File: src/rtl/cpu_pkg.sv
// ----------------------------------------------------------------------------
// cpu_pkg
// Shared definitions for the MEM stage and its MEM/WB pipeline register.
//   - mem_state_e : MEM stage access FSM states
//   - MEM_READ_BIT / MEM_WRITE_BIT : bit positions inside the 2-bit M control
//   - DATA_W_DEF / REG_ADDR_W_DEF  : default datapath / register-index widths
// ----------------------------------------------------------------------------
package cpu_pkg;

    localparam int DATA_W_DEF     = 32;
    localparam int REG_ADDR_W_DEF = 5;

    localparam int MEM_READ_BIT  = 1;
    localparam int MEM_WRITE_BIT = 0;

    typedef enum logic [1:0] {
        IDLE   = 2'd0,
        ACCESS = 2'd1,
        DONE   = 2'd2
    } mem_state_e;

endpackage

File: src/rtl/mem_wb_reg.sv
// ----------------------------------------------------------------------------
// mem_wb_reg
// MEM/WB pipeline register. Loads the writeback triple every cycle, or a
// bubble (all zero) while the MEM stage is stalled so that a held EX/MEM
// instruction is never written back twice.
// Ports:
//   i_clk, i_rst_n   : clock, asynchronous active-low reset
//   i_bubble         : 1 = load a bubble instead of the data inputs
//   i_result         : writeback value
//   i_rd_addr        : destination register
//   i_reg_write      : writeback enable
//   o_result, o_rd_addr, o_reg_write : registered outputs toward WB
// ----------------------------------------------------------------------------
module mem_wb_reg #(
    parameter int DATA_W     = 32,
    parameter int REG_ADDR_W = 5
) (
    input  logic                  i_clk,
    input  logic                  i_rst_n,
    input  logic                  i_bubble,
    input  logic [DATA_W-1:0]     i_result,
    input  logic [REG_ADDR_W-1:0] i_rd_addr,
    input  logic                  i_reg_write,
    output logic [DATA_W-1:0]     o_result,
    output logic [REG_ADDR_W-1:0] o_rd_addr,
    output logic                  o_reg_write
);

    logic [DATA_W-1:0]     r_result;
    logic [REG_ADDR_W-1:0] r_rd_addr;
    logic                  r_reg_write;

    always_ff @(posedge i_clk or negedge i_rst_n) begin
        if (!i_rst_n) begin
            r_result    <= '0;
            r_rd_addr   <= '0;
            r_reg_write <= 1'b0;
        end else if (i_bubble) begin
            r_result    <= '0;
            r_rd_addr   <= '0;
            r_reg_write <= 1'b0;
        end else begin
            r_result    <= i_result;
            r_rd_addr   <= i_rd_addr;
            r_reg_write <= i_reg_write;
        end
    end

    assign o_result    = r_result;
    assign o_rd_addr   = r_rd_addr;
    assign o_reg_write = r_reg_write;

endmodule

File: src/rtl/mem_wb_stage.sv
// ----------------------------------------------------------------------------
// mem_wb_stage
// MEM stage plus MEM/WB register. Non-memory ops pass straight into MEM/WB
// with one cycle latency. Loads/stores go through a registered req/ready
// data-memory port; the stage stalls upstream until the access completes or
// times out, then writes back once in the DONE cycle.
// Ports:
//   clk, rst_n                 : clock, asynchronous active-low reset
//   ex_mem_alu_result          : ALU result / memory address
//   ex_mem_store_data          : store data
//   ex_mem_rd_addr, ex_mem_wb  : destination register and RegWrite
//   ex_mem_m                   : [1]=MemRead, [0]=MemWrite (2'b11 is illegal)
//   dmem_req/we/addr/wdata     : registered memory request
//   dmem_rdata, dmem_ready     : memory response
//   mem_stall                  : combinational upstream hold
//   mem_wb_result/rd_addr/reg_write : writeback toward WB
//   bus_error                  : sticky, access timed out
//   illegal_op                 : sticky, M control was 2'b11
// ----------------------------------------------------------------------------
module mem_wb_stage
    import cpu_pkg::*;
#(
    parameter int DATA_W     = DATA_W_DEF,
    parameter int REG_ADDR_W = REG_ADDR_W_DEF,
    parameter int TIMEOUT    = 16
) (
    input  logic                  clk,
    input  logic                  rst_n,
    input  logic [DATA_W-1:0]     ex_mem_alu_result,
    input  logic [DATA_W-1:0]     ex_mem_store_data,
    input  logic [REG_ADDR_W-1:0] ex_mem_rd_addr,
    input  logic [1:0]            ex_mem_m,
    input  logic                  ex_mem_wb,
    output logic                  dmem_req,
    output logic                  dmem_we,
    output logic [DATA_W-1:0]     dmem_addr,
    output logic [DATA_W-1:0]     dmem_wdata,
    input  logic [DATA_W-1:0]     dmem_rdata,
    input  logic                  dmem_ready,
    output logic                  mem_stall,
    output logic [DATA_W-1:0]     mem_wb_result,
    output logic [REG_ADDR_W-1:0] mem_wb_rd_addr,
    output logic                  mem_wb_reg_write,
    output logic                  bus_error,
    output logic                  illegal_op
);

    localparam int              CNT_W    = (TIMEOUT > 1) ? $clog2(TIMEOUT) : 1;
    localparam logic [CNT_W-1:0] CNT_LAST = CNT_W'(TIMEOUT - 1);

    mem_state_e          r_state;
    logic [CNT_W-1:0]    r_cnt;
    logic                r_req;
    logic                r_we;
    logic [DATA_W-1:0]   r_addr;
    logic [DATA_W-1:0]   r_wdata;
    logic [DATA_W-1:0]   r_rdata;
    logic                r_is_load;
    logic                r_aborted;
    logic                r_bus_error;
    logic                r_illegal;

    logic                w_mem_op;
    logic                w_stall;
    logic [DATA_W-1:0]   w_result;
    logic                w_reg_write;

    assign w_mem_op = |ex_mem_m;

    always_comb begin
        w_stall = 1'b0;
        if (r_state == ACCESS)
            w_stall = 1'b1;
        else if (r_state == IDLE && w_mem_op)
            w_stall = 1'b1;
    end

    // Writeback selection is only consumed when not stalled, i.e. in DONE
    // (memory op finishing) or IDLE with a non-memory op.
    always_comb begin
        w_result    = ex_mem_alu_result;
        w_reg_write = ex_mem_wb;
        if (r_state == DONE) begin
            if (r_is_load)
                w_result = r_rdata;
            if (r_aborted)
                w_reg_write = 1'b0;
        end
    end

    always_ff @(posedge clk or negedge rst_n) begin
        if (!rst_n) begin
            r_state     <= IDLE;
            r_cnt       <= '0;
            r_req       <= 1'b0;
            r_we        <= 1'b0;
            r_addr      <= '0;
            r_wdata     <= '0;
            r_rdata     <= '0;
            r_is_load   <= 1'b0;
            r_aborted   <= 1'b0;
            r_bus_error <= 1'b0;
            r_illegal   <= 1'b0;
        end else begin
            case (r_state)
                IDLE: begin
                    if (w_mem_op) begin
                        r_req     <= 1'b1;
                        // 2'b11 behaves as a load, so the write is suppressed
                        r_we      <= ex_mem_m[MEM_WRITE_BIT] & ~ex_mem_m[MEM_READ_BIT];
                        r_is_load <= ex_mem_m[MEM_READ_BIT];
                        r_addr    <= ex_mem_alu_result;
                        r_wdata   <= ex_mem_store_data;
                        r_cnt     <= '0;
                        r_aborted <= 1'b0;
                        if (&ex_mem_m)
                            r_illegal <= 1'b1;
                        r_state   <= ACCESS;
                    end
                end
                ACCESS: begin
                    if (dmem_ready) begin
                        r_rdata <= dmem_rdata;
                        r_req   <= 1'b0;
                        r_state <= DONE;
                    end else if (r_cnt == CNT_LAST) begin
                        r_req       <= 1'b0;
                        r_bus_error <= 1'b1;
                        r_aborted   <= 1'b1;
                        r_state     <= DONE;
                    end else begin
                        r_cnt <= r_cnt + 1'b1;
                    end
                end
                DONE: begin
                    r_state <= IDLE;
                end
                default: begin
                    r_state <= IDLE;
                end
            endcase
        end
    end

    mem_wb_reg #(
        .DATA_W     (DATA_W),
        .REG_ADDR_W (REG_ADDR_W)
    ) u_mem_wb_reg (
        .i_clk       (clk),
        .i_rst_n     (rst_n),
        .i_bubble    (w_stall),
        .i_result    (w_result),
        .i_rd_addr   (ex_mem_rd_addr),
        .i_reg_write (w_reg_write),
        .o_result    (mem_wb_result),
        .o_rd_addr   (mem_wb_rd_addr),
        .o_reg_write (mem_wb_reg_write)
    );

    assign mem_stall  = w_stall;
    assign dmem_req   = r_req;
    assign dmem_we    = r_we;
    assign dmem_addr  = r_addr;
    assign dmem_wdata = r_wdata;
    assign bus_error  = r_bus_error;
    assign illegal_op = r_illegal;

endmodule
File: config.mk
export PLATFORM = ihp-sg13g2
export DESIGN_NAME = mem_wb_stage
export DESIGN_NICKNAME = d
export VERILOG_FILES = /design/src/rtl/cpu_pkg.sv /design/src/rtl/mem_wb_reg.sv /design/src/rtl/mem_wb_stage.sv
export SDC_FILE = /design/constraint.sdc
export NUM_CORES = 1
export LEC_CHECK = 0
export ABC_AREA = 1
export BUFFER_PORTS_ARGS = -buffer_cell sg13g2_buf_2
export CAP_MARGIN = 20
export CELL_PAD_IN_SITES_DETAIL_PLACEMENT = 1
export CELL_PAD_IN_SITES_GLOBAL_PLACEMENT = 1
export CORE_MARGIN = 18
export CORE_UTILIZATION = 44
export DETAILED_ROUTE_END_ITERATION = 7
export PLACE_DENSITY_LB_ADDON = 0.1
export SYNTH_ARGS = -nofsm -noshare
export SYNTH_HDL_FRONTEND = slang
export SYNTH_SLANG_ARGS = --single-unit
File: constraint.sdc
create_clock -name clk -period 1.56 [get_ports clk]
set_clock_uncertainty 0.1 [all_clocks]
set_input_delay 0.312 -clock clk [delete_from_list [all_inputs] [get_ports clk]]
set_output_delay 0.312 -clock clk [all_outputs]
set_load 0.05 [all_outputs]
# --- Word level (Yosys, flattened, before mapping) ---
# Cells that the tools add are included.
# W data, S select, Z words.
word_totals:
  output_inout_bits: 107
  in_bits: 107
  regBits: 146
classes:
  mux: 25
  n_reduce_logical: 12
  bitwise_logic: 3
  addsub: 1
  n_eq_ne: 8
ops:
  columns: ["op", "count"]
  rows:
  - ["$mux W32", 3]
  - ["$mux W4", 3]
  - ["$reduce_and A4 Y1", 3]
  - ["$mux W1", 11]
  - ["$pmux W4 S2", 1]
  - ["$mux W2", 3]
  - ["$ne A2 B2 Y1 const B", 3]
  - ["$reduce_and A2 Y1", 3]
  - ["$reduce_and A3 Y1", 2]
  - ["$mux W5", 1]
  - ["$add A4 B1 Y4 const B", 1]
  - ["$eq A4 B4 Y1 const B", 1]
  - ["$pmux W1 S2", 2]
  - ["$pmux W2 S2", 1]
  - ["$ne A3 B2 Y1 const B", 1]
  - ["$eq A2 B1 Y1 const B", 1]
  - ["$eq A2 B2 Y1 const B", 1]
  - ["$logic_not A2 Y1", 1]
  - ["$ne A2 B1 Y1 const B", 1]
  - ["$not A1 Y1", 2]
  - ["$reduce_bool A2 Y1", 1]
  - ["$reduce_or A2 Y1", 1]
  - ["$and A1 B1 Y1", 1]
  - ["$logic_and A1 B1 Y1", 1]

# --- Longest topological paths before layout ---
# Gate-level depths: netlist of the first run.
depth:
  word_depth: 5
  depth_mapped: 7
  mapped_depth_nobuf: 7

# --- Hierarchy ---
# A second synthesis of the first run with hierarchy kept.
unflattened:
  cells_unflattened: 526
  area_unflattened_um2: 10977.1
by_module_without_submodules:
  columns: ["mod", "cells_per_inst", "n_inst", "area_each_um2"]
  rows:
  - ["mem_wb_stage", 408, 1, 8409.7]
  - ["mem_wb_reg", 118, 1, 2567.4]

# --- Least setup slack after synthesis of the first run ---
# Ideal clock, no wire load.
synth_path:
  path_type: "input -> output"
  start: "input port ex_mem_m[0]"
  end: "output port mem_stall"
  arrival_ps: 794
  cell_stages: 4
  setup_slack_ps: 354
  cell_sequence: "o21ai_1 > buf_4 > nand2_2 > buf_1"
synth_via:
  elab_chain_cells: 4
synth_rtl:
  columns: ["element", "line", "text"]
  rows:
  - ["start, declared", "mem_wb_stage.sv:32", "input logic [1:0] ex_mem_m,"]
  - ["$reduce_or A2 Y1", "mem_wb_stage.sv:68", "assign w_mem_op = |ex_mem_m;"]
  - ["$logic_and A1 B1 Y1", "mem_wb_stage.sv:74", "else if (r_state == IDLE && w_mem_op)"]
  - ["$mux W1", "mem_wb_stage.sv:74", null]
  - ["$mux W1", "mem_wb_stage.sv:72", "if (r_state == ACCESS)"]
  - ["end, declared", "mem_wb_stage.sv:40", "output logic mem_stall,"]
# No other way between the ends.

# --- Final worst setup path of the first run ---
layout_path:
  start: "register r_state[1]"
  end: "output port mem_stall"
layout_via:
  elab_chain_cells: 4
layout_rtl:
  columns: ["element", "line", "text"]
  rows:
  - ["start, declared", "mem_wb_stage.sv:51", "mem_state_e r_state;"]
  - ["start signal, assigned", "mem_wb_stage.sv:93", "r_state <= IDLE;"]
  - ["start signal, assigned", "mem_wb_stage.sv:118", "r_state <= ACCESS;"]
  - ["start signal, assigned", "mem_wb_stage.sv:125", "r_state <= DONE;"]
  - ["$logic_not A2 Y1", "mem_wb_stage.sv:74", null]
  - ["$logic_and A1 B1 Y1", "mem_wb_stage.sv:74", null]
  - ["$mux W1", "mem_wb_stage.sv:74", null]
  - ["$mux W1 (*)", "mem_wb_stage.sv:72", null]
# Mark *: on every way between the ends. The rest lies on a longest branch, timed or not.

==> summary.txt, run 1 <==
total global-route track usage = 8.886%
Pwr per Cell Area = 1228 nW/um2
Pleak = 612.7 nW
kind of end point of the critical path = primary output
initial core utilization = 44.91%
Setup Viol. Count Final = 0
Crit path buffers/inverters = 2
post-layout minimum cycle time = 1.463 ns
Tap Cells = 0
synth unique cells = 20
CTS HTree Levels = 5
CP Data Arrival Time = 1.05 ns
pin count of the biggest net entering global routing = 17
later-pin clock latency in the skew report = 0.36 ns
drt wl/cell = 32.41 um
initial antenna violation count = 0
Layout area overhead = 37.33%
post-synth top area cell = dfrbpq_1
Area contributors post-synth = dfrbpq_1, mux2_1, nand2_1
Worst R2R Start = r_state[1]
hold violation total from the final report = 0
die area = 36090 um2
Commonest cells post-synth = dfrbpq_1, mux2_1, nand2_1, a21oi_1, inv_1
global-route wire length before repair = 35.65 mm
Syn. warnings = 1
crit-path cells = nor2_2 > o21ai_1 > buf_2 > nand2_2 > buf_4
initial DRC count = 130
Req. time, crit path = 1.15 ns
crit path launch = r_state[1]
crit path to = mem_stall
Ports = 214
VDD IR max = 13.37 mV
DRC violations left = 0
crit start category = flip-flop
via count = 4090
sequential area share after synthesis = 68.57%
Synth top area share = 68.57%
Core Footprint = 23220 um2
row count = 40
Final #Nets = 838
Placed Instances = 673
slew margin rel. = 90.72%
1st-pass router iterations = 4
Clk Tree Root Cell = buf_8
total negative slack = 0 ns
CTS Buffer Depth = 3
count leader, synth = dfrbpq_1
max-fanout violation count = 1
Syn Inst Count = 420
antenna cell count = 0
RSZ-0062 raised after global routing = false
max-cap viol count = 0
share of cells above drive strength 1 = 38.76%
worst reg-to-reg path cell count = 6
total gr overflow = 0
DIE WIDTH = 190.0 um
f_max = 683.4 MHz
routability congestion estimate = 0.5722
worst-margin pin slew = 0.2326 ns
fin cells = 743
Final Max Tran Viols = 0
die height = 190.0 um
DP HPWL = 19.05 mm
Mapped Area = 10430 um2
Critical Path Fanout Max = 6
CTS sink count = 146
Synth Area per Inst = 24.84 um2
Synth Flop Type = dfrbpq_1
Crit. path cell count = 5
Vias/cell = 5.505
PortBufs = 213
R2R Path End = dmem_addr[9]
R2R Setup Slk = 0.31 ns
worst stage delay on the critical path = 0.22 ns
vias in the first global route = 4635
Final Cycle Share = 93.79%
Top Family by Delay on Critical Path = buffers and inverters
CTS tree = built
DRT antenna net count = 0
critical setup path kind = reg -> out
failing checks = fanout limit
hold crit path type = in -> reg
CTS Buf Count = 49
status = complete, but fails checks
Seq cells post-synth = 146
clock-pin slew of the registers on the worst-case setup and hold paths = 0.03 ns
final WL = 24.08 mm
Critical-path top delay cell = dfrbpq_1
syn nets = 527
-- area by class of cell --
| type | instances | area [um2] |
|---|---|---|
| Multi-Input combinational cell | 240 | 2916 |
| Clock inverter | 14 | 76.20 |
| Inverter | 12 | 67.13 |
| Timing Repair Buffer | 282 | 2609 |
| Fill cell | 1364 | 8900 |
| Clock buffer | 49 | 1504 |
| Sequential cell | 146 | 7152 |
-- repair_timing --
item | 4_1_cts | 5_1_grt
gates resized for setup | 0 | 1
endpoints found under the setup margin | 0 | 1
hold buffers | 6 | 0
setup buffers | 0 | 1
hold endpoints to repair | 6 | 0
-- logic make-up (layout without fill, tap and decap cells) --
logic type,after synthesis,count (layout),share of synthesized area (%)
muxes,96,96,16.70
and+or+nand+nor,105,105,7.793
buffers and inverters,34,357,3.479
AOI/OAI and AO/OA,39,39,3.461
DFF,146,146,68.57
-- per-layer routing --
layer	routed length (um)	track usage, %	vias up
Metal1	-	-	2172
Metal3	11080	14.40	15
Metal5	0	0	-
Metal4	43	0	0
Metal2	12950	21.99	1903
-- per-stage QoR --
| stage | area [um2] | hold slack [ns] | total power [W] | utilization (%) | worst slack, ns |
|---|---|---|---|---|---|
| floorplan | 10430 | 0.1720 | 0.01160 | - | 0.3541 |
| global placement | 12630 | 0.1736 | 0.01319 | 54.40 | 0.1670 |
| detailed placement | 12630 | 0.1847 | 0.01328 | 54.40 | 0.1314 |
| CTS | 14310 | 0.01275 | 0.01772 | 61.63 | 0.005101 |
| global route | 14320 | 0.007076 | 0.01825 | 61.68 | 0.01195 |
| finish | 14320 | 0.03452 | 0.01760 | 61.68 | 0.09681 |
-- worst min-delay path by stage --
stage	start	endpoint	slack (ns)	cells past startpoint
global placement	illegal_op	illegal_op	0.17	1
finish	ex_mem_alu_result[9]	u_mem_wb_reg.o_result[9]	0.03	3
detailed placement	dmem_req	dmem_req	0.18	2
global route	dmem_rdata[12]	r_rdata[12]	0.007	2
CTS	dmem_rdata[1]	r_rdata[1]	0.01	2
floorplan	r_cnt[3]	r_cnt[3]	0.17	2
-- power breakdown --
group          switching, W  internal (W)
Clock               0.00131       0.00306
Sequential         0.000534       0.00740
Combinational       0.00335       0.00194
-- placed cells by master, fill, tap and decap left out, drive strengths merged --
master / instances
nor2b: 6
mux2: 96
a21o: 2
a21oi: 36
nand3: 7
nor2: 7
inv: 26
nand2: 80
buf: 325
nor3: 3
dlygate4sd3: 6
dfrbpq: 146
nand2b: 2
o21ai: 1
-- registers in the layout, summed over array words and instances (netlist names), 2 cells and up --
register	count
dmem_addr	32
dmem_wdata	32
r_cnt	4
r_rdata	32
r_state	2
u_mem_wb_reg.o_rd_addr	5
u_mem_wb_reg.o_result	32
-- worst register-to-register path, delay by kind of cell, from the launching register on --
| kind | cells | stage delay, ns |
|---|---|---|
| and+or+nand+nor | 1 | 0.06 |
| buffers and inverters | 3 | 0.52 |
| DFF | 1 | 0.22 |
| muxes | 1 | 0.19 |
| AOI/OAI and AO/OA | 1 | 0.04 |
(Power assumes the default switching activity.)
==> run 2: changes to the inputs <==
--- a/config.mk
+++ b/config.mk
@@ -16,2 +16,3 @@
 export PLACE_DENSITY_LB_ADDON = 0.1
+export REMOVE_ABC_BUFFERS = 1
 export SYNTH_ARGS = -nofsm -noshare
==> constraint.sdc (replaced) <==
create_clock -name clk -period 1.56 [get_ports clk]
set_clock_uncertainty 0.1 [all_clocks]
set_input_delay 0.156 -clock clk [delete_from_list [all_inputs] [get_ports clk]]
set_output_delay 0.156 -clock clk [all_outputs]
set_load 0.05 [all_outputs]
==> summary.txt, run 2 (synthesis results as in run 1) <==
status = complete, but fails checks
failing checks = fanout limit
later-pin clock latency in the skew report = 0.37 ns
CP Data Arrival Time = 1.16 ns
total global-route track usage = 10.76%
final setup margin = 0.1399 ns
hold violation total from the final report = 0
Worst R2R Start = r_state[0]
Layout area overhead = 53.52%
die area = 36090 um2
pre-CTS setup slack = 0.2862 ns
Pwr per Cell Area = 1132 nW/um2
vias in the first global route = 5237
CP most frequent cell = buf_2
Ports = 214
initial core utilization = 44.91%
crit start category = flip-flop
initial DRC count = 209
initial antenna violation count = 0
Clk Tree Root Cell = buf_8
Final Cycle Share = 91.03%
share of cells above drive strength 1 = 34.20%
R2R Setup Slk = 0.29 ns
CTS Buffer Depth = 3
via count = 4666
Req. time, crit path = 1.30 ns
row count = 40
CTS Buf Count = 49
Top Family by Delay on Critical Path = buffers and inverters
Critical-path top delay cell = dfrbpq_1
worst stage delay on the critical path = 0.21 ns
power after layout = 0.01812 W
hold crit path type = in -> reg
Pleak = 531.9 nW
Post-Place Cell Area = 12700 um2
DRT antenna net count = 0
max-fanout violation count = 1
PortBufs = 213
max-cap viol count = 0
DP HPWL = 18.69 mm
FILL cells = 1271
CTS HTree Levels = 5
f_max = 704.2 MHz
routability congestion estimate = 0.5401
DRC violations left = 0
crit-path cells = nor2_2 > o21ai_1 > buf_2 > nand2_2 > buf_4 > buf_2
Core Footprint = 23220 um2
post-layout util = 68.95%
cts repair resizes = 0
worst-margin pin slew = 0.2429 ns
global-route wire length before repair = 42.85 mm
Critical Path Fanout Max = 8
RSZ-0062 raised after global routing = false
R2R Path End = u_mem_wb_reg.o_result[12]
post-layout minimum cycle time = 1.420 ns
post-route cell area = 16010 um2
CTS tree = built
Tap Cells = 0
commonest non-fill, non-tap cell in the layout = buf_2
WHS Path Cells = 5
total gr overflow = 0
clock-pin slew of the registers on the worst-case setup and hold paths = 0.03 ns
most frequent cells in the layout = buf_2, dfrbpq_1, dlygate4sd3_1
pin count of the biggest net entering global routing = 17
hold endpoint = r_cnt[3]
worst reg-to-reg path cell count = 6
final WL = 29.32 mm
CTS sink count = 146
DIE WIDTH = 190.0 um
kind of end point of the critical path = primary output
Crit path buffers/inverters = 3
1st-pass router iterations = 4
Setup Viol. Count Final = 0
worst hold margin = 0.02833 ns
slew margin rel. = 90.31%
drt wl/cell = 34.58 um
hold path start = dmem_ready
critical setup path kind = reg -> out
antenna cell count = 0
die height = 190.0 um
Final #Nets = 943
Final Max Tran Viols = 0
Vias/cell = 5.502
VDD IR max = 12.04 mV
-- run 2: cell types whose count changed in the layout (fill, tap and decap cells not counted), sizes merged --
cell,change
dlygate4sd3,+98
buf,+7
-- run 2: layout make-up --
type                    count  area, um2  share of cell area, %
clock buffers              49       1504                  9.393
multi-input cells         240       2916                  18.21
inverters                  12      67.13                 0.4192
repair buffers            387       4298                  26.84
clock inverters            14      76.20                 0.4759
flip-flops and latches    146       7152                  44.66
-- run 2: worst max path at each step --
stage                 from                       end  slack [ns]  cells after the start
2_1_floorplan  ex_mem_m[0]  u_mem_wb_reg.o_reg_write       -2.83                      3
3_3_place_gp   ex_mem_m[0]             dmem_addr[31]        0.30                      5
3_5_place_dp   ex_mem_m[0]            dmem_wdata[28]        0.29                      6
4_1_cts        ex_mem_m[0]                 mem_stall        0.01                      6
5_1_grt         r_state[1]                 mem_stall        0.04                      6
6_report        r_state[1]                 mem_stall        0.14                      6
-- run 2: worst min-delay path: stages --
cell	delay, ns
buf_2	0.07
nand2b_1	0.08
inv_1	0.05
a21oi_1	0.08
nor2_1	0.03
-- run 2: what timing repair did --
action / in CTS / in global routing
setup buffers: 0 / 4
hold endpoints to repair: 137 / 0
hold buffers: 104 / 0
setup endpoints to repair: 0 / 1
-- run 2: where the power goes --
part	internal (W)	switching, W	total [W]
Combinational	0.00216	0.00352	0.00568
Sequential	0.00740	0.000596	0.00799
Clock	0.00307	0.00138	0.00445
-- run 2: per-stage QoR --
stage	cells	TNS, ns
global route	848	0
finish	848	0
global placement	676	0
floorplan	398	-229.78
CTS	844	0
detailed placement	677	0
-- run 2: per-layer routing --
layer | vias up | wire length (um) | track usage (%)
Metal5 | - | 4 | 0
Metal4 | 2 | 434 | 0.3097
Metal3 | 43 | 11890 | 15.22
Metal2 | 2239 | 16990 | 29.21
Metal1 | 2382 | - | -
